The PDK used here is IHP SG13G2 with a modified .lib file: the timing, capacitance and power values were changed, while the .lef, .gds and wire RC files are unchanged. All results below are for the modified .lib, and differ from what the original PDK gives.

===== config.mk =====
export PLATFORM = ihp-sg13g2
export DESIGN_NAME = uart_tx_fifo_peripheral
export DESIGN_NICKNAME = d
export VERILOG_FILES = /design/src/rtl/uart_tx_fifo_peripheral.sv
export SDC_FILE = /design/constraint.sdc
export NUM_CORES = 1
export LEC_CHECK = 0
export ABC_CLOCK_PERIOD_IN_PS = 3800
export BUFFER_PORTS_ARGS = -buffer_cell sg13g2_buf_4
export CORE_MARGIN = 20
export CORE_UTILIZATION = 65
export CTS_CLUSTER_DIAMETER = 100
export DETAILED_ROUTE_END_ITERATION = 16
export LIB_FILES = /design/modified/sg13g2_stdcell_typ_1p20V_25C.lib
export PLACE_DENSITY_LB_ADDON = 0.05
export SLEW_MARGIN = 20
export SYNTH_ARGS = -nofsm -noshare
export SYNTH_HDL_FRONTEND = slang
export SYNTH_SLANG_ARGS = --single-unit

===== constraint.sdc =====
create_clock -name clk -period 3.8 [get_ports clk]
set_clock_uncertainty 0.05 [all_clocks]
set_input_delay 1.14 -clock clk [delete_from_list [all_inputs] [get_ports clk]]
set_output_delay 1.14 -clock clk [all_outputs]
set_load 0.05 [all_outputs]

===== src/rtl/uart_tx_fifo_peripheral.sv =====
// Buffered memory-mapped UART transmitter: DEPTH-entry byte FIFO drained by an 8N1 serializer.
// Define UART_TX_PARITY_EN to add the CTRL.parity_en bit and 8E1 framing.
module uart_tx_fifo_peripheral #(
    parameter int unsigned DEPTH     = 16,
    parameter logic [31:0] RESET_DIV = 32'd434
) (
    input  logic        clk,
    input  logic        resetn,
    input  logic        mem_valid,
    input  logic [1:0]  mem_addr,
    input  logic [31:0] mem_wdata,
    input  logic [3:0]  mem_wstrb,
    output logic [31:0] mem_rdata,
    output logic        mem_ready,
    output logic        uart_tx
);
    localparam int unsigned AW = $clog2(DEPTH);
    localparam int unsigned L  = AW + 1;

`ifdef UART_TX_PARITY_EN
    typedef enum logic [2:0] {S_IDLE, S_START, S_DATA, S_PARITY, S_STOP} state_t;
`else
    typedef enum logic [1:0] {S_IDLE, S_START, S_DATA, S_STOP} state_t;
`endif

    logic [7:0]    mem [DEPTH];
    logic [AW-1:0] wptr, rptr;
    logic [L-1:0]  level;
    logic          full, empty, overflow;
    logic [31:0]   div;
    logic          tx_en;
`ifdef UART_TX_PARITY_EN
    logic          par_en, par_on, par_bit;
`endif

    state_t        state;
    logic [31:0]   cnt, period;
    logic [2:0]    bitcnt;
    logic [7:0]    shift;

    logic accept, wr, rd, push, push_ok, pop, flush, ovf_clr, bit_done, start_frame, busy;
    logic [31:0] rd_val;

    assign accept   = mem_valid && !mem_ready;
    assign wr       = accept && mem_wstrb[0];
    assign rd       = accept && (mem_wstrb == 4'b0000);
    assign push     = wr && (mem_addr == 2'd1);
    assign ovf_clr  = wr && (mem_addr == 2'd2) && mem_wdata[3];
    assign flush    = wr && (mem_addr == 2'd3) && mem_wdata[1];

    assign full     = (level == L'(DEPTH));
    assign empty    = (level == '0);
    assign busy     = !empty || (state != S_IDLE);
    assign bit_done = (cnt == period - 32'd1);

    // The next frame is loaded straight out of the last STOP cycle so frames run back-to-back.
    assign start_frame = tx_en && !empty &&
                         ((state == S_IDLE) || ((state == S_STOP) && bit_done));
    assign pop         = start_frame;
    assign push_ok     = push && !flush && (!full || pop);

    always_ff @(posedge clk) begin
        if (push_ok) mem[wptr] <= mem_wdata[7:0];
    end

    always_ff @(posedge clk) begin
        if (!resetn) begin
            wptr  <= '0;
            rptr  <= '0;
            level <= '0;
        end else if (flush) begin
            rptr  <= wptr;
            level <= '0;
        end else begin
            if (push_ok) wptr <= wptr + 1'b1;
            if (pop)     rptr <= rptr + 1'b1;
            if (push_ok && !pop)      level <= level + 1'b1;
            else if (!push_ok && pop) level <= level - 1'b1;
        end
    end

    always_ff @(posedge clk) begin
        if (!resetn) begin
            overflow <= 1'b0;
            div      <= RESET_DIV;
            tx_en    <= 1'b1;
`ifdef UART_TX_PARITY_EN
            par_en   <= 1'b0;
`endif
        end else begin
            if (ovf_clr) overflow <= 1'b0;
            if (push && full && !pop && !flush) overflow <= 1'b1;
            if (wr && (mem_addr == 2'd0)) div <= mem_wdata;
            if (wr && (mem_addr == 2'd3)) begin
                tx_en  <= mem_wdata[0];
`ifdef UART_TX_PARITY_EN
                par_en <= mem_wdata[2];
`endif
            end
        end
    end

    always_comb begin
        rd_val = '0;
        case (mem_addr)
            2'd0: rd_val = div;
            2'd2: begin
                rd_val[0]      = busy;
                rd_val[1]      = full;
                rd_val[2]      = empty;
                rd_val[3]      = overflow;
                rd_val[4 +: L] = level;
            end
            2'd3: begin
                rd_val[0] = tx_en;
`ifdef UART_TX_PARITY_EN
                rd_val[2] = par_en;
`endif
            end
            default: rd_val = '0;
        endcase
    end

    always_ff @(posedge clk) begin
        if (!resetn) begin
            mem_ready <= 1'b0;
            mem_rdata <= '0;
        end else begin
            mem_ready <= accept;
            mem_rdata <= rd ? rd_val : '0;
        end
    end

    always_ff @(posedge clk) begin
        if (!resetn) begin
            state   <= S_IDLE;
            uart_tx <= 1'b1;
            cnt     <= '0;
            period  <= 32'd2;
            bitcnt  <= '0;
            shift   <= '0;
`ifdef UART_TX_PARITY_EN
            par_on  <= 1'b0;
            par_bit <= 1'b0;
`endif
        end else if (start_frame) begin
            shift   <= mem[rptr];
            period  <= (div < 32'd2) ? 32'd2 : div;
            cnt     <= '0;
            bitcnt  <= '0;
            state   <= S_START;
            uart_tx <= 1'b0;
`ifdef UART_TX_PARITY_EN
            par_on  <= par_en;
            par_bit <= ^mem[rptr];
`endif
        end else begin
            case (state)
                S_IDLE: uart_tx <= 1'b1;
                S_START: begin
                    if (bit_done) begin
                        cnt     <= '0;
                        state   <= S_DATA;
                        uart_tx <= shift[0];
                    end else begin
                        cnt <= cnt + 32'd1;
                    end
                end
                S_DATA: begin
                    if (bit_done) begin
                        cnt <= '0;
                        if (bitcnt == 3'd7) begin
`ifdef UART_TX_PARITY_EN
                            if (par_on) begin
                                state   <= S_PARITY;
                                uart_tx <= par_bit;
                            end else begin
                                state   <= S_STOP;
                                uart_tx <= 1'b1;
                            end
`else
                            state   <= S_STOP;
                            uart_tx <= 1'b1;
`endif
                        end else begin
                            bitcnt  <= bitcnt + 3'd1;
                            shift   <= shift >> 1;
                            uart_tx <= shift[1];
                        end
                    end else begin
                        cnt <= cnt + 32'd1;
                    end
                end
`ifdef UART_TX_PARITY_EN
                S_PARITY: begin
                    if (bit_done) begin
                        cnt     <= '0;
                        state   <= S_STOP;
                        uart_tx <= 1'b1;
                    end else begin
                        cnt <= cnt + 32'd1;
                    end
                end
`endif
                S_STOP: begin
                    if (bit_done) begin
                        cnt     <= '0;
                        state   <= S_IDLE;
                        uart_tx <= 1'b1;
                    end else begin
                        cnt <= cnt + 32'd1;
                    end
                end
                default: begin
                    state   <= S_IDLE;
                    uart_tx <= 1'b1;
                end
            endcase
        end
    end

endmodule


===== ihp-sg13g2_excerpts/config.mk =====
# From ihp-sg13g2/config.mk (excerpt)
# A value set with ?= is a default, which the design's own settings replace.
export DONT_USE_CELLS += \
sg13g2_lgcp_1 \
sg13g2_sighold \
sg13g2_slgcp_1 \
sg13g2_dfrbp_2
export IO_PLACER_V ?= Metal2
export IO_PLACER_H ?= Metal3
export MIN_ROUTING_LAYER    ?= Metal2
export MAX_ROUTING_LAYER    ?= Metal5

===== ihp-sg13g2_excerpts/tech.lef =====
# From ihp-sg13g2/lef/sg13g2_tech.lef (excerpt)
LAYER Metal1
  TYPE ROUTING ;
  DIRECTION HORIZONTAL ;
  PITCH 0.42 ;
  WIDTH 0.16 ;
END Metal1
LAYER Metal2
  TYPE ROUTING ;
  DIRECTION VERTICAL ;
  PITCH 0.48 ;
  WIDTH 0.20 ;
END Metal2
LAYER Metal3
  TYPE ROUTING ;
  DIRECTION HORIZONTAL ;
  PITCH 0.42 ;
  WIDTH 0.20 ;
END Metal3
LAYER Metal4
  TYPE ROUTING ;
  DIRECTION VERTICAL ;
  PITCH 0.48 ;
  WIDTH 0.20 ;
END Metal4
LAYER Metal5
  TYPE ROUTING ;
  DIRECTION HORIZONTAL ;
  PITCH 0.42 ;
  WIDTH 0.20 ;
END Metal5
# From ihp-sg13g2/lef/sg13g2_stdcell.lef (excerpt)
SITE CoreSite
  CLASS CORE ;
  SIZE 0.48 BY 3.78 ;
END CoreSite

===== ihp-sg13g2_excerpts/setRC.tcl =====
# From ihp-sg13g2/setRC.tcl (excerpt)
# Resistance in kohm and capacitance in pF, per um of wire. Final timing uses extracted values instead.
set_layer_rc -layer Metal2 -resistance 2.53519E-03 -capacitance 1.69121E-04
set_layer_rc -layer Metal3 -resistance 1.54329E-03 -capacitance 1.82832E-04
set_layer_rc -layer Metal4 -resistance 6.31424E-04 -capacitance 1.66454E-04
set_layer_rc -layer Metal5 -resistance 6.84051E-04 -capacitance 8.57431E-05
set_wire_rc -signal -resistance 2.07259E-03 -capacitance 1.73072E-04
set_wire_rc -clock -resistance 2.48603E-03 -capacitance 1.44812E-04

===== ihp-sg13g2_excerpts/modified/cells.lib =====
/* modified .lib: these are not the original PDK's values */
/* Excerpt of the modified library that the flow read. It holds, for a selection of cell families,
   the type with the most instances after synthesis of the first run. It also covers part of the
   worst setup path after layout of the first run. Delay tables are given for some arcs of that
   path, cut to the rows and columns near its slews and loads. Where several tables fit an arc's
   edges, the slowest sets its delay; tables that set no delay on this path are left out. The other
   tables are samples, cut to their first index points. Other cells, attributes and tables are
   omitted. */
/* /design/modified/sg13g2_stdcell_typ_1p20V_25C.lib (modified) */
library (sg13g2_stdcell_typ_1p20V_25C) {
  delay_model : table_lookup;
  capacitive_load_unit (1,pf);
  leakage_power_unit : "1pW";
  time_unit : "1ns";
  voltage_unit : "1V";
  input_threshold_pct_fall : 50;
  input_threshold_pct_rise : 50;
  nom_voltage : 1.2;
  output_threshold_pct_fall : 50;
  output_threshold_pct_rise : 50;
  slew_lower_threshold_pct_fall : 20;
  slew_lower_threshold_pct_rise : 20;
  slew_upper_threshold_pct_fall : 80;
  slew_upper_threshold_pct_rise : 80;
  power_lut_template (POWER_7x7ds1) {
    variable_1 : input_transition_time;
    variable_2 : total_output_net_capacitance;
  }
  lu_table_template (TIMING_DELAY_7x7ds1) {
    variable_1 : input_net_transition;
    variable_2 : total_output_net_capacitance;
  }
  power_lut_template (passive_POWER_7x1ds1) {
    variable_1 : input_transition_time;
  }
  cell (sg13g2_a21oi_1) {
    area : 9.072;
    cell_leakage_power : 98.4502;
    pin (Y) {
      direction : "output";
      function : "!((A1*A2)+B1)";
    }
    pin (A1) {
      direction : "input";
      capacitance : 0.00244128;
    }
    pin (A2) {
      direction : "input";
      capacitance : 0.00247009;
    }
    pin (B1) {
      direction : "input";
      capacitance : 0.00233141;
    }
  }
  cell (sg13g2_a221oi_1) {
    area : 14.5152;
    pin (Y) {
      direction : "output";
      function : "!((A1*A2)+(B1*B2)+C1)";
      timing () {
        related_pin : "A2";
        timing_sense : negative_unate;
        timing_type : combinational;
        when : "(A1 * B1 * !B2 * !C1)";
        cell_rise (TIMING_DELAY_7x7ds1) {
          index_1 ("0.0186, 0.0966, 0.174");
          index_2 ("0.001, 0.0234");
          values ( \
            "0.0806623, 0.21643", \
            "0.101244, 0.237866", \
            "0.115226, 0.253791" \
          );
        }
      }
    }
    pin (A1) {
      direction : "input";
      capacitance : 0.00240291;
    }
    pin (A2) {
      direction : "input";
      capacitance : 0.002432;
    }
    pin (B1) {
      direction : "input";
      capacitance : 0.00236887;
    }
    pin (B2) {
      direction : "input";
      capacitance : 0.00244668;
    }
    pin (C1) {
      direction : "input";
      capacitance : 0.00231328;
    }
  }
  cell (sg13g2_and2_1) {
    area : 9.072;
    cell_leakage_power : 152.747;
    pin (X) {
      direction : "output";
      function : "(A*B)";
      timing () {
        related_pin : "A";
        timing_sense : positive_unate;
        timing_type : combinational;
        cell_rise (TIMING_DELAY_7x7ds1) {
          index_1 ("0.0186, 0.0966, 0.174");
          index_2 ("0.001, 0.0234, 0.039");
          values ( \
            "0.0477342, 0.097259, 0.128725", \
            "0.0709108, 0.121136, 0.152548", \
            "0.0861199, 0.13694, 0.168515" \
          );
        }
      }
    }
    pin (A) {
      direction : "input";
      capacitance : 0.00287309;
    }
    pin (B) {
      direction : "input";
      capacitance : 0.00286582;
    }
  }
  cell (sg13g2_buf_1) {
    area : 7.2576;
    cell_leakage_power : 115.833;
    pin (X) {
      direction : "output";
      function : "A";
      timing () {
        related_pin : "A";
        timing_sense : positive_unate;
        timing_type : combinational;
        cell_fall (TIMING_DELAY_7x7ds1) {
          index_1 ("0.0186, 0.0966, 0.174, 0.3294");
          index_2 ("0.0234, 0.039, 0.0648");
          values ( \
            "0.0679713, 0.0899476, 0.126106", \
            "0.0895457, 0.111564, 0.147751", \
            "0.102982, 0.125069, 0.161352", \
            "0.122591, 0.144618, 0.180942" \
          );
        }
      }
    }
    pin (A) {
      direction : "input";
      capacitance : 0.00176544;
    }
  }
  cell (sg13g2_dfrbpq_1) {
    area : 48.9888;
    cell_leakage_power : 699.407;
    pin (Q) {
      direction : "output";
      function : "IQ";
      timing () {
        related_pin : "CLK";
        timing_sense : non_unate;
        timing_type : rising_edge;
        cell_fall (TIMING_DELAY_7x7ds1) {
          index_1 ("0.0186, 0.0966, 0.174");
          index_2 ("0.0234, 0.039, 0.0648");
          values ( \
            "0.131744, 0.153551, 0.189541", \
            "0.155517, 0.17741, 0.213382", \
            "0.171427, 0.193296, 0.229256" \
          );
        }
      }
    }
    pin (CLK) {
      direction : "input";
      capacitance : 0.00276968;
      internal_power () {
        rise_power (passive_POWER_7x1ds1) {
          index_1 ("0.0186, 0.0966");
          values ( \
            "0.0122619, 0.0118332" \
          );
        }
      }
    }
    pin (D) {
      direction : "input";
      capacitance : 0.00141962;
    }
    pin (RESET_B) {
      direction : "input";
      capacitance : 0.00508666;
    }
    ff (IQ,IQN) {
      clear : "RESET_B'";
      clocked_on : "CLK";
      next_state : "D";
    }
  }
  cell (sg13g2_inv_1) {
    area : 5.4432;
    cell_leakage_power : 85.6844;
    pin (Y) {
      direction : "output";
      function : "!(A)";
      timing () {
        related_pin : "A";
        timing_sense : negative_unate;
        timing_type : combinational;
        cell_rise (TIMING_DELAY_7x7ds1) {
          index_1 ("0.0186, 0.0966");
          index_2 ("0.001, 0.0234");
          values ( \
            "0.0141896, 0.0585789", \
            "0.027485, 0.0878915" \
          );
        }
      }
    }
    pin (A) {
      direction : "input";
      capacitance : 0.00275275;
    }
  }
  cell (sg13g2_mux2_1) {
    area : 18.144;
    cell_leakage_power : 219.242;
    pin (X) {
      direction : "output";
      function : "(!S*A0)+(S*A1)";
      timing () {
        related_pin : "S";
        timing_sense : negative_unate;
        timing_type : combinational;
        when : "(A0 * !A1)";
        cell_fall (TIMING_DELAY_7x7ds1) {
          index_1 ("0.3294, 0.6408");
          index_2 ("0.001, 0.0234");
          values ( \
            "0.221544, 0.286865", \
            "0.265733, 0.331078" \
          );
        }
      }
      internal_power () {
        related_pin : "S";
        rise_power (POWER_7x7ds1) {
          index_1 ("0.0186, 0.0966");
          index_2 ("0.001, 0.0234, 0.039");
          values ( \
            "0.0084414, 0.00879535, 0.00882093", \
            "0.00835645, 0.00869246, 0.00874677" \
          );
        }
      }
    }
    pin (A0) {
      direction : "input";
      capacitance : 0.00300299;
    }
    pin (A1) {
      direction : "input";
      capacitance : 0.00311538;
    }
    pin (S) {
      direction : "input";
      capacitance : 0.00545433;
    }
  }
  cell (sg13g2_nand2_1) {
    area : 7.2576;
    cell_leakage_power : 89.3702;
    pin (Y) {
      direction : "output";
      function : "!(A*B)";
      internal_power () {
        related_pin : "B";
        rise_power (POWER_7x7ds1) {
          index_1 ("0.0186, 0.0966");
          index_2 ("0.001, 0.0234");
          values ( \
            "0.00164961, 0.00177438", \
            "0.0015206, 0.00165926" \
          );
        }
      }
    }
    pin (A) {
      direction : "input";
      capacitance : 0.00230874;
    }
    pin (B) {
      direction : "input";
      capacitance : 0.0023825;
    }
  }
  cell (sg13g2_nand4_1) {
    area : 10.8864;
    pin (Y) {
      direction : "output";
      function : "!(A*B*C*D)";
      timing () {
        related_pin : "D";
        timing_sense : negative_unate;
        timing_type : combinational;
        cell_fall (TIMING_DELAY_7x7ds1) {
          index_1 ("0.0966, 0.174, 0.3294");
          index_2 ("0.001, 0.0234, 0.039");
          values ( \
            "0.102266, 0.272586, 0.388121", \
            "0.11891, 0.29463, 0.410671", \
            "0.143341, 0.332774, 0.451733" \
          );
        }
      }
    }
    pin (A) {
      direction : "input";
      capacitance : 0.00229682;
    }
    pin (B) {
      direction : "input";
      capacitance : 0.00240827;
    }
    pin (C) {
      direction : "input";
      capacitance : 0.00242326;
    }
    pin (D) {
      direction : "input";
      capacitance : 0.00239947;
    }
  }
  cell (sg13g2_nor2_1) {
    area : 7.2576;
    cell_leakage_power : 97.0205;
    pin (Y) {
      direction : "output";
      function : "!(A+B)";
    }
    pin (A) {
      direction : "input";
      capacitance : 0.00246295;
    }
    pin (B) {
      direction : "input";
      capacitance : 0.00236444;
    }
  }
  cell (sg13g2_nor4_2) {
    area : 21.7728;
    pin (Y) {
      direction : "output";
      function : "!(A+B+C+D)";
      timing () {
        related_pin : "D";
        timing_sense : negative_unate;
        timing_type : combinational;
        cell_rise (TIMING_DELAY_7x7ds1) {
          index_1 ("0.0966, 0.174");
          index_2 ("0.001, 0.0468");
          values ( \
            "0.0692298, 0.292425", \
            "0.083528, 0.314269" \
          );
        }
      }
    }
    pin (A) {
      direction : "input";
      capacitance : 0.00466469;
    }
    pin (B) {
      direction : "input";
      capacitance : 0.0046309;
    }
    pin (C) {
      direction : "input";
      capacitance : 0.00459437;
    }
    pin (D) {
      direction : "input";
      capacitance : 0.00448252;
    }
  }
  cell (sg13g2_o21ai_1) {
    area : 9.072;
    cell_leakage_power : 179.829;
    pin (Y) {
      direction : "output";
      function : "!((A1+A2)*B1)";
      timing () {
        related_pin : "A1";
        timing_sense : negative_unate;
        timing_type : combinational;
        cell_rise (TIMING_DELAY_7x7ds1) {
          index_1 ("0.0186, 0.0966, 0.174");
          index_2 ("0.001, 0.0234, 0.039");
          values ( \
            "0.0574837, 0.192319, 0.284646", \
            "0.0819995, 0.220188, 0.312758", \
            "0.0979402, 0.244038, 0.336947" \
          );
        }
      }
    }
    pin (A1) {
      direction : "input";
      capacitance : 0.00293325;
    }
    pin (A2) {
      direction : "input";
      capacitance : 0.00290632;
    }
    pin (B1) {
      direction : "input";
      capacitance : 0.00279238;
    }
  }
  cell (sg13g2_or3_1) {
    area : 12.7008;
    cell_leakage_power : 168.254;
    pin (X) {
      direction : "output";
      function : "(A+B+C)";
      timing () {
        related_pin : "B";
        timing_sense : positive_unate;
        timing_type : combinational;
        cell_fall (TIMING_DELAY_7x7ds1) {
          index_1 ("0.0966, 0.174, 0.3294, 0.6408");
          index_2 ("0.001, 0.0234, 0.039");
          values ( \
            "0.134394, 0.199113, 0.232006", \
            "0.152365, 0.218445, 0.251554", \
            "0.179866, 0.248807, 0.282348", \
            "0.217826, 0.2926, 0.327207" \
          );
        }
      }
    }
    pin (A) {
      direction : "input";
      capacitance : 0.0020235;
    }
    pin (B) {
      direction : "input";
      capacitance : 0.00197155;
    }
    pin (C) {
      direction : "input";
      capacitance : 0.0018744;
    }
  }
  cell (sg13g2_tiehi) {
    area : 7.2576;
    cell_leakage_power : 96.9704;
    pin (L_HI) {
      direction : "output";
      function : "1";
    }
  }
  cell (sg13g2_xnor2_1) {
    area : 14.5152;
    cell_leakage_power : 264.883;
    pin (Y) {
      direction : "output";
      function : "!(A^B)";
      timing () {
        related_pin : "A";
        timing_sense : non_unate;
        timing_type : combinational;
        cell_rise (TIMING_DELAY_7x7ds1) {
          index_1 ("0.0186, 0.0966, 0.174");
          index_2 ("0.001, 0.0234, 0.039");
          values ( \
            "0.0375333, 0.128626, 0.190679", \
            "0.0565371, 0.150822, 0.213127", \
            "0.0683426, 0.169993, 0.232836" \
          );
        }
      }
    }
    pin (A) {
      direction : "input";
      capacitance : 0.00477852;
    }
    pin (B) {
      direction : "input";
      capacitance : 0.00432506;
    }
  }
}

The following results are with the modified .lib, not the original.
* Word level (Yosys, flattened, before mapping)
Memory sizes are Yosys's and may differ from the RTL's. A register that Yosys moved wholly into a read port is not among the register bits. Cells that the tools add are included.
Word-level totals: bits in registers 158, memory bits (writable) 128, input bits 41, output and inout bits 34, word-level logic and storage cells 127, memories kept 1
Memory list:
- mem | depth 16, bits a word 8, read ports 1, clocked after memory_dff 1, wr ports 1, line 26 | logic [7:0] mem [DEPTH];
Cells by class: add/subtract/negate cells 7, order comparisons 1, equality and inequality tests 18, multiplexer cells 30, bitwise gates (word level) 3, reduce and logical (&&, ||, !) cells 51
Operator list (count):
- two-way mux 32 bit | 2
- adder 32 x 1 -> 32 bit (second input constant) | 1
- == test 32 bit | 1
- < comparator 32 x 2 -> 1 bit (second input constant) | 1
- two-way mux 8 bit | 4
- subtractor 32 x 1 -> 32 bit (second input constant) | 1
- logical AND 1 bit | 19
- two-way mux 4 bit | 4
- case mux 8 bit (2 select lines) | 1
- inequality test 3 bit (second input constant) | 4
- AND reduction 3 bit | 4
- nonzero test 2 bit | 6
- two-way mux 1 bit | 10
- two-way mux 5 bit | 2
- inequality test 2 bit (second input constant) | 5
- AND reduction 5 bit | 2
- adder 4 x 1 -> 4 bit (second input constant) | 2
- == test 2 bit (second input constant) | 4
- two-way mux 2 bit | 4
- logical NOT 1 bit | 6
- case mux 2 bit (3 select lines) | 1
- adder 5 x 1 -> 5 bit (second input constant) | 1
- == test 5 bit (second input constant) | 1
- logical NOT 5 bit | 1
- other kinds (15) | 23

* Depth between registers and ports, before layout
Gate-level depths: netlist of the first run.
word-level depth 12, depth in mapped cells 14, mapped depth without buffers 9

* Worst setup path after synthesis of the first run
No wires, ideal clock.
path kind input port to flip-flop, start input mem_valid, end memory mem[7][0], library setup time 74 ps, data arrival time 1947 ps, required time 3676 ps, slack 1729 ps, cell stages on the path 8, path buffers 2, path through nor2b_1 nand2_1 nor3_1 nand3_1 buf_1 or3_1 buf_8 mux2_1
Between the ends: longest elaborated chain between the ends 9, elaborated cells between the ends (all ways) 10, classes of those cells 2 x mux; 8 x reduce/logical
RTL lines:
- start: declaration | line 9 | input logic mem_valid,
- logical AND 1 bit (*) | line 44 | assign accept = mem_valid && !mem_ready;
- logical AND 1 bit (*) | line 45 | assign wr = accept && mem_wstrb[0];
- logical AND 1 bit (2 in series) | line 49 | assign flush = wr && (mem_addr == 2'd3) && mem_wdata[1];
- logical NOT 1 bit | line 60 | assign push_ok = push && !flush && (!full || pop);
- logical AND 1 bit (*) (2 in series) | line 60
- two-way mux 1 bit (*) | line 63 | if (push_ok) mem[wptr] <= mem_wdata[7:0];
- two-way mux 1 bit (not written as such) (*) | line 63
- end: declaration | line 26
Mark *: on every way between the ends. The rest lies on a longest branch, timed or not.

* Final worst setup path of the first run
start register period[1], end memory mem[8][1]
Between the ends: longest elaborated chain between the ends 9
RTL lines:
- start: declaration | line 37 | logic [31:0] cnt, period;
- start signal: assignment | line 148 | period <= (div < 32'd2) ? 32'd2 : div;
- subtractor 32 x 1 -> 32 bit | line 54 | assign bit_done = (cnt == period - 32'd1);
- == test 32 bit | line 54
- logical AND 1 bit | line 58 | ((state == S_IDLE) || ((state == S_STOP) && bit_done));
- logical OR 1 bit | line 58
- logical AND 1 bit | line 57 | assign start_frame = tx_en && !empty &&
- logical OR 1 bit | line 60
- logical AND 1 bit | line 60
- two-way mux 1 bit | line 63
- two-way mux 1 bit (not written as such) | line 63
Every way passes these cells.

* Use of the excerpt's cells after synthesis of the first run
Instances and area:
- dfrbpq_1 | count 290, area 14206.8 sq um
- mux2_1 | count 152, area 2757.9 sq um
- nand2_1 | count 135, area 979.8 sq um
- buf_1 | count 121, area 878.2 sq um
- a21oi_1 | count 94, area 852.8 sq um
- nor2_1 | count 70, area 508.0 sq um
- and2_1 | count 46, area 417.3 sq um
- inv_1 | count 35, area 190.5 sq um
- xnor2_1 | count 30, area 435.5 sq um
- nand4_1 | count 24, area 261.3 sq um
- o21ai_1 | count 20, area 181.4 sq um
- nor4_2 | count 13, area 283.0 sq um
- a221oi_1 | count 9, area 130.6 sq um
- or3_1 | count 9, area 114.3 sq um
- tiehi | count 1, area 7.3 sq um
- other types (21) | count 315, area 4804.4 sq um
- all cells | count 1364, area 27009.0 sq um

* Cell delays on the worst setup path of the routed design of the first run
Loads are pin plus wire capacitance. Wire resistance can move a delay away from a plain table lookup.
Launch: path kind flip-flop to flip-flop, launch clock arrival 0.1664 ns
Arcs:
- dfrbpq_1 | arc CLK->Q, transitions rise->fall, wire delay to the input 0.0000 ns, input slew 0.0160 ns, output load 0.0297 pF, arc delay 0.1395 ns
- nor4_2 | arc B->Y, transitions fall->rise, wire delay to the input 0.0003 ns, input slew 0.0609 ns, output load 0.0242 pF, arc delay 0.2077 ns
- nand3_1 | arc A->Y, transitions rise->fall, wire delay to the input 0.0005 ns, input slew 0.2028 ns, output load 0.0258 pF, arc delay 0.2612 ns
- or3_1 | arc B->X, transitions fall->fall, wire delay to the input 0.0002 ns, input slew 0.2300 ns, output load 0.0039 pF, arc delay 0.1709 ns
- a221oi_1 | arc A2->Y, transitions fall->rise, wire delay to the input 0.0000 ns, input slew 0.0340 ns, output load 0.0068 pF, arc delay 0.1197 ns
- nand4_1 | arc D->Y, transitions rise->fall, wire delay to the input 0.0001 ns, input slew 0.1023 ns, output load 0.0093 pF, arc delay 0.1668 ns
- nor4_2 | arc D->Y, transitions fall->rise, wire delay to the input 0.0001 ns, input slew 0.1323 ns, output load 0.0358 pF, arc delay 0.2476 ns
- a221oi_1 | arc B1->Y, transitions rise->fall, wire delay to the input 0.0014 ns, input slew 0.2801 ns, output load 0.0291 pF, arc delay 0.1956 ns
- buf_1 | arc A->X, transitions fall->fall, wire delay to the input 0.0009 ns, input slew 0.1576 ns, output load 0.0293 pF, arc delay 0.1083 ns
- buf_1 | arc A->X, transitions fall->fall, wire delay to the input 0.0003 ns, input slew 0.0616 ns, output load 0.0496 pF, arc delay 0.1158 ns
- nor4_2 | arc A->Y, transitions fall->rise, wire delay to the input 0.0012 ns, input slew 0.0995 ns, output load 0.0673 pF, arc delay 0.4265 ns
- mux2_1 | arc S->X, transitions rise->fall, wire delay to the input 0.0013 ns, input slew 0.4821 ns, output load 0.0042 pF, arc delay 0.2526 ns
At the end point: data arrival time 2.5848 ns, required time 3.8358 ns, slack 1.2510 ns

The following results are with the modified .lib, not the original.
==> parameters.txt, run 1 <==
Parameter                              Value

Run status
  Run status ... completed

Finish
  Cell area after layout ... 31,290 um2
  # nets final ... 1,746
  Fraction of final layout cells sized beyond drive strength 1 ... a little over 8%
  Area overhead of the layout relative to synthesis ... 15.85%
  # fillers ... 1,596
  Count of inserted antenna diode cells ... 0
  Count of non-filler cells in the finished layout ... 1,707

STA
  Worst-margin pin slew ... 504.4 ps
  Slew headroom ... approximately 80%
  Pins over their fanout limit ... 0
  Final TNS setup ... 0 ps
  Number of max-slew violations in the final report ... 0
  Setup repair after global routing missed its margin ... false
  Final cycle utilization of the critical path ... between 60% and 70%
  Setup violations, final ... 0
  Final hold vios ... 0
  Max Freq ... 0.3923 GHz
  Shortest period the worst path allows ... 2549 ps

Detailed routing
  First-iteration detailed-routing DRC count ... about 640
  Vias per cell ... 6.079
  DRC Markers ... 0
  Wirelength per Cell ... roughly 28 um
  Total wire length ... 47,300 um
  Number of nets with antenna violations after detailed routing ... 0
  Initial DRT Pass Iterations ... 5
  Via count ... about 10,000

CTS
  Total clock buffers created by CTS ... 46
  Clock-pin slew of the registers on the worst-case setup and hold paths ... 20 ps
  Number of hold-repair buffers added at the cts stage ... 0
  Number of sinks driven by the clock tree ... 290
  H-tree Lvls ... 3
  Clk buf depth ... 3
  Setup fix buffers added after clock tree synthesis ... 0
  Clock tree from TritonCTS ... built
  Root buffer cell ... sg13g2_buf_8
  Clock latency at the later pin of the worst-skew pair ... 170 ps
  Cells resized by post-CTS repair ... 0

Placement
  Half-perimeter wire length of the detailed placement result ... around 36,000 um
  Post-detailed-placement cell area ... about 29,000 um2
  Final weighted congestion of routability-driven global placement ... 0.4626
  Number of input and output port buffers inserted ... 74
  Placed Cells incl. Taps ... 1,657

GRT
  Total GRT Usage ... 10.57%
  Maximum number of pins on one net before global-route repair ... 9
  Wire length of the first global-routing pass ... approximately 74,000 um
  Via count of the first global-routing pass ... 10,690
  GRT overflow ... 0
  Antenna violations before repair ... 0

Logic synthesis
  Cell area after synthesis ... roughly 27,000 um2
  Count of warnings emitted by yosys ... 1
  Synth Register Bits ... 290
  Average cell area after synthesis ... 19.80 um2
  Share of the synthesized area in the top cell type ... 52.60%
  Cell taking the most area after synthesis ... sg13g2_dfrbpq_1
  Post-synthesis instance total ... 1,364
  Top post-synthesis cells by area ... sg13g2_dfrbpq_1, sg13g2_mux2_1, sg13g2_mux4_1
  Most used DFF post-synth ... sg13g2_dfrbpq_1
  Cell variety after synth ... 36
  Sequential cell area fraction in the yosys report ... 52.60%

Die
  Starting Density ... 66.24%
  Tap cell count ... 0
  DIE WIDTH ... between 200 and 250 um
  Core Region ... approximately 41,000 um2
  Boundary Pins ... 75
  Placement Rows ... 53
  Die area ... 59,460 um2
  Die Height ... 243.8 um

Setup path
  Endpoint type of the worst setup path ... register
  Critical-path maximum fanout ... 8
  Worst reg2reg endpoint ... mem[8][1]$_DFFE_PP_
  Worst stage delay on the critical path ... roughly 430 ps
  Library cell contributing the largest single delay on the critical path ... sg13g2_nor4_2
  Type of element launching the critical path ... register
  Critical path class ... reg -> reg
  Worst EP arrival ... approximately 2600 ps
  Flop-to-flop setup slack ... 1250 ps
  Worst setup path startpoint ... period[1]$_SDFFE_PN1P_
  Most frequent cell on the critical path ... sg13g2_nor4_2
  R2r worst-path depth ... 11
  Cell breakdown of the critical path ... nor4_2 -> nand3_1 -> or3_1 -> a221oi_1 -> nand4_1 -> nor4_2 -> a221oi_1 -> buf_1 -> buf_1 -> nor4_2 -> mux2_1
  FF-to-FF Start ... period[1]$_SDFFE_PN1P_
  Required time of the critical path ... ~3800 ps

Pwr
  Maximum resistive drop on vdd ... 11.05 mV
  Overall power after layout ... 9.131 mW
  Power per standard cell area ... 291.8 nW/um2
  Leak Pwr ... between 1000 and 1500 nW

Hold path
  Worst Hold Endpoint ... mem_rdata[24]$_SDFF_PN0_
  Start point of the worst hold path ... div[24]$_SDFFE_PN0P_
  Kind of path behind the tightest hold check ... reg -> reg
  Depth of the worst hold-timing path ... 1

Flow run
  Max-capacitance violation count ... 0
-- Yosys cell counts, types with 10 or more instances --
| master | n |
|---|---|
| sg13g2_dfrbpq_1 | 290 |
| sg13g2_mux2_1 | 152 |
| sg13g2_nand2_1 | 135 |
| sg13g2_buf_1 | 121 |
| sg13g2_a21oi_1 | 94 |
| sg13g2_nor2_1 | 70 |
| sg13g2_and2_1 | 46 |
| sg13g2_nand2b_1 | 46 |
| sg13g2_mux4_1 | 40 |
| sg13g2_nand3_1 | 36 |
| sg13g2_inv_1 | 35 |
| sg13g2_nor3_1 | 31 |
| sg13g2_xnor2_1 | 30 |
| sg13g2_xor2_1 | 30 |
| sg13g2_nor4_1 | 28 |
| sg13g2_nand4_1 | 24 |
| sg13g2_buf_8 | 21 |
| sg13g2_o21ai_1 | 20 |
| sg13g2_nor2b_1 | 14 |
| sg13g2_nor4_2 | 13 |
| sg13g2_buf_2 | 10 |
| sg13g2_nand3b_1 | 10 |
-- how the worst max path moves through the flow --
stage	end	slack [ps]	cells past startpoint
3_3_place_gp	mem[8][7]$_DFFE_PP_	1150	6
6_report	mem[8][1]$_DFFE_PP_	1250	11
2_1_floorplan	mem[7][0]$_DFFE_PP_	1730	8
5_1_grt	mem[8][1]$_DFFE_PP_	1070	11
4_1_cts	mem[8][1]$_DFFE_PP_	1280	11
3_5_place_dp	mem[8][1]$_DFFE_PP_	1110	6
-- flip-flops by register name, summed over array words and instances (netlist names), 4 cells and up, named ones only --
register / flops
period: 32
cnt: 32
mem: 128
wptr: 4
mem_rdata: 32
rptr: 4
shift: 8
div: 32
level: 5
-- worst max-delay path: cells and delay by family, from the launching register on --
kind | cells | cell delay [ps]
DFF | 1 | 140
muxes | 1 | 250
AOI/OAI and AO/OA | 2 | 320
and+or+nand+nor | 6 | 1490
buffers and inverters | 2 | 230
-- cell type report --
| cell class | count | area, um2 | area share, % |
|---|---|---|---|
| flip-flops and latches | 290 | 14210 | 45.40 |
| multi-input cells | 881 | 11040 | 35.27 |
| tie cells | 290 | 2105 | 6.727 |
| clock buffers | 49 | 2027 | 6.477 |
| repair buffers | 161 | 1706 | 5.451 |
| inverters | 35 | 190.5 | 0.6089 |
| clock inverters | 1 | 18.14 | 0.05799 |
-- routing by layer --
layer   global-route usage [%]  routed length, um  part of all wire, %  vias to the layer above
Metal1                       -                  -                    -                     5372
Metal2                   28.02              26780                   57                     4786
Metal3                   15.50              19250                   41                      219
Metal4                  0.1483               1281                  2.7                        0
Metal5                       0                  0                    0                        -
-- through the flow --
stage               util, %  hold slack (ps)  worst slack [ps]
global route          76.74            144.2              1069
floorplan                 -            113.8              1729
global placement      71.72            122.2              1149
CTS                   76.74            131.1              1278
finish                76.74            134.8              1251
detailed placement    71.72            123.6              1110
-- cell usage in the layout, fill, tap and decap left out, types with 2 or more instances in the layout --
cell type and count:
sg13g2_a21o_1 5, sg13g2_a21oi_1 94, sg13g2_a221oi_1 9, sg13g2_a22oi_1 4, sg13g2_and2_1 46, sg13g2_and3_1 9, sg13g2_and4_1 9, sg13g2_buf_1 87
sg13g2_buf_16 40, sg13g2_buf_4 74, sg13g2_buf_8 9, sg13g2_dfrbpq_1 290, sg13g2_inv_1 35, sg13g2_mux2_1 152, sg13g2_mux4_1 40, sg13g2_nand2_1 135
sg13g2_nand2b_1 46, sg13g2_nand3_1 36, sg13g2_nand3b_1 10, sg13g2_nand4_1 24, sg13g2_nor2_1 70, sg13g2_nor2_2 2, sg13g2_nor2b_1 14, sg13g2_nor3_1 31
sg13g2_nor4_1 28, sg13g2_nor4_2 13, sg13g2_o21ai_1 20, sg13g2_or2_1 5, sg13g2_or3_1 9, sg13g2_or4_1 8, sg13g2_tiehi 290, sg13g2_xnor2_1 30
sg13g2_xor2_1 30
-- kinds of logic (layout without fill, tap and decap cells) --
family                 Yosys count  in the layout  synth area share (%)
AO/OA/AOI/OAI                  132            132                 4.709
buffers and inverters          192            246                 6.510
multiplexers                   193            193                 15.93
XOR/XNOR                        60             60                 3.225
AND/OR/NAND/NOR                496            496                 17.00
other                            1            290               0.02687
flip-flops                     290            290                 52.60
-- power breakdown --
part	internal (mW)	switching, mW
logic	0.652	0.648
clock network	2.00	0.829
registers	4.88	0.118
total	7.53	1.59
(Power assumes the default switching activity.)
==> run 2: changes to the inputs <==
--- a/config.mk
+++ b/config.mk
@@ -5,10 +5,10 @@
 export SDC_FILE = /design/constraint.sdc
 export NUM_CORES = 1
 export LEC_CHECK = 0
-export ABC_CLOCK_PERIOD_IN_PS = 3800
+export ABC_CLOCK_PERIOD_IN_PS = 2500
 export BUFFER_PORTS_ARGS = -buffer_cell sg13g2_buf_4
 export CORE_MARGIN = 20
-export CORE_UTILIZATION = 65
+export CORE_UTILIZATION = 61
 export CTS_CLUSTER_DIAMETER = 100
 export DETAILED_ROUTE_END_ITERATION = 16
 export LIB_FILES = /design/modified/sg13g2_stdcell_typ_1p20V_25C.lib
==> constraint.sdc (replaced) <==
create_clock -name clk -period 2.5 [get_ports clk]
set_clock_uncertainty 0.05 [all_clocks]
set_input_delay 0.75 -clock clk [delete_from_list [all_inputs] [get_ports clk]]
set_output_delay 0.75 -clock clk [all_outputs]
set_load 0.05 [all_outputs]
The following results are with the modified .lib, not the original.
==> parameters.txt, run 2 (synthesized netlist as in run 1, its figures left out) <==
Parameter                              Value

Setup path
  Type of element launching the critical path ... register
  Logic depth of the worst path, buffers included ... 10
  R2r worst-path depth ... 10
  FF-to-FF Start ... period[1]$_SDFFE_PN1P_
  Worst setup path startpoint ... period[1]$_SDFFE_PN1P_
  Critical-path maximum fanout ... 8
  Flop-to-flop setup slack ... 240 ps
  Cell breakdown of the critical path ... nor4_2 -> nand3_1 -> or3_1 -> a221oi_1 -> nand4_1 -> nor4_2 -> a221oi_1 -> buf_1 -> or4_1 -> mux2_1
  Number of buffer and inverter stages on the critical path ... 1
  Kind of cell adding the most delay to the critical path ... simple AND/OR/NAND/NOR gates
  Worst stage delay on the critical path ... approximately 350 ps
  Required time of the critical path ... ~2500 ps
  Worst EP arrival ... 2290 ps
  Capture point of the worst path ... mem[12][5]$_DFFE_PP_
  Library cell contributing the largest single delay on the critical path ... sg13g2_or4_1
  Critical path class ... reg -> reg
  Endpoint type of the worst setup path ... register
  Worst reg2reg endpoint ... mem[12][5]$_DFFE_PP_

CTS
  Root buffer cell ... sg13g2_buf_8
  Clk buf depth ... 3
  Clock latency at the later pin of the worst-skew pair ... 170 ps
  Cells resized by post-CTS repair ... 0
  Clock tree from TritonCTS ... built
  Number of sinks driven by the clock tree ... 290
  Setup fix buffers added after clock tree synthesis ... 0
  Number of hold-repair buffers added at the cts stage ... 0
  H-tree Lvls ... 3
  Clock-pin slew of the registers on the worst-case setup and hold paths ... roughly 10 ps
  Total clock buffers created by CTS ... 46

Finish
  Top reg by flops ... mem
  Area overhead of the layout relative to synthesis ... 16.28%
  Fraction of final layout cells sized beyond drive strength 1 ... 8.241%
  Commonest cells after routing, fill and taps aside ... sg13g2_dfrbpq_1, sg13g2_tiehi, sg13g2_mux2_1
  Count of non-filler cells in the finished layout ... between 1,500 and 2,000
  Flip-flop count of the largest register after layout ... between 100 and 150
  # nets final ... between 1,500 and 2,000
  Count of inserted antenna diode cells ... 0

Die
  Die area ... 62,710 um2
  Starting Density ... a little over three fifths
  Boundary Pins ... 75
  Core Region ... 42,910 um2
  Placement Rows ... 54
  DIE WIDTH ... between 200 and 300 um
  Tap cell count ... 0
  Die Height ... about 250 um

GRT
  Total GRT Usage ... approximately a tenth
  Wire length of the first global-routing pass ... 72,480 um
  GRT overflow ... 0
  Antenna violations before repair ... 0
  Via count of the first global-routing pass ... between 10,000 and 15,000
  Maximum number of pins on one net before global-route repair ... 9

Placement
  Final weighted congestion of routability-driven global placement ... 0.4666
  Pre-CTS WS ... just over 300 ps
  Placed Cells incl. Taps ... ~1,700
  Half-perimeter wire length of the detailed placement result ... 35,860 um
  Number of input and output port buffers inserted ... 74

Detailed routing
  Vias per cell ... 5.843
  Initial DRT Pass Iterations ... 4
  Via count ... 10,070
  Number of nets with antenna violations after detailed routing ... 0
  First-iteration detailed-routing DRC count ... 544
  DRC Markers ... 0
  Wirelength per Cell ... between 20 and 30 um
  Total wire length ... 46,400 um

STA
  Final cycle utilization of the critical path ... 90.29%
  Max Freq ... 0.4430 GHz
  Final TNS setup ... 0 ps
  Setup repair after global routing missed its margin ... false
  Shortest period the worst path allows ... approximately 2300 ps
  Slew headroom ... 85.19%
  Final hold vios ... 0
  Number of max-slew violations in the final report ... 0
  Setup violations, final ... 0
  Worst-margin pin slew ... 371.3 ps
  Post-route worst setup slack ... approximately 240 ps
  Pins over their fanout limit ... 0

Run status
  Run status ... completed

Flow run
  Max-capacitance violation count ... 0

Pwr
  Power per standard cell area ... 441.4 nW/um2
  Maximum resistive drop on vdd ... between 20 and 25 mV
  Overall power after layout ... 13.86 mW
  Leak Pwr ... 1353 nW

Hold path
  Kind of path behind the tightest hold check ... reg -> reg
-- run 2: worst min-delay path by stage --
stage / to / depth (start not counted) / from
finish: bitcnt[2]$_SDFFE_PP0P_ / 2 / bitcnt[2]$_SDFFE_PP0P_
global route: bitcnt[2]$_SDFFE_PP0P_ / 2 / bitcnt[2]$_SDFFE_PP0P_
CTS: bitcnt[2]$_SDFFE_PP0P_ / 2 / bitcnt[2]$_SDFFE_PP0P_
detailed placement: bitcnt[2]$_SDFFE_PP0P_ / 2 / bitcnt[2]$_SDFFE_PP0P_
global placement: bitcnt[2]$_SDFFE_PP0P_ / 2 / bitcnt[2]$_SDFFE_PP0P_
floorplan: bitcnt[2]$_SDFFE_PP0P_ / 2 / bitcnt[2]$_SDFFE_PP0P_
-- run 2: layer usage --
metal   routed length [um]  GRT usage (%)  vias up
Metal5                  50              0        -
Metal4                 797              0        2
Metal3               19050          14.65      137
Metal2               26500          25.65     4535
Metal1                   -              -     5394
-- run 2: power breakdown --
| part | switching, mW | total [mW] | internal, mW |
|---|---|---|---|
| clock network | 1.25 | 4.30 | 3.05 |
| registers | 0.187 | 7.60 | 7.42 |
| logic | 0.957 | 1.96 | 1.01 |
| total | 2.39 | 13.9 | 11.5 |
-- run 2: layout make-up --
| class | instances | area, um2 |
|---|---|---|
| multi-input combinational | 881 | 11040 |
| inverter | 35 | 190.5 |
| clock inverter | 1 | 18.14 |
| sequential | 290 | 14210 |
| timing repair buffer | 177 | 1823 |
| fill | 1810 | 11510 |
| tie | 290 | 2105 |
| clock buffer | 49 | 2027 |
-- run 2: stage by stage --
stage	hold slack [ps]	instance area (um2)	utilization, %
2_1_floorplan	113.8	29110	-
3_3_place_gp	124.7	29360	68.42
3_5_place_dp	125.4	29360	68.42
4_1_cts	128.4	31410	73.19
5_1_grt	139.5	31410	73.19
6_report	126.2	31410	73.19
-- run 2: worst register-to-register path, stage by stage (launching register included) --
cell	delay [ps]
sg13g2_dfrbpq_1	140
sg13g2_nor4_2	210
sg13g2_nand3_1	260
sg13g2_or3_1	170
sg13g2_a221oi_1	100
sg13g2_nand4_1	160
sg13g2_nor4_2	240
sg13g2_a221oi_1	190
sg13g2_buf_1	130
sg13g2_or4_1	350
sg13g2_mux2_1	180
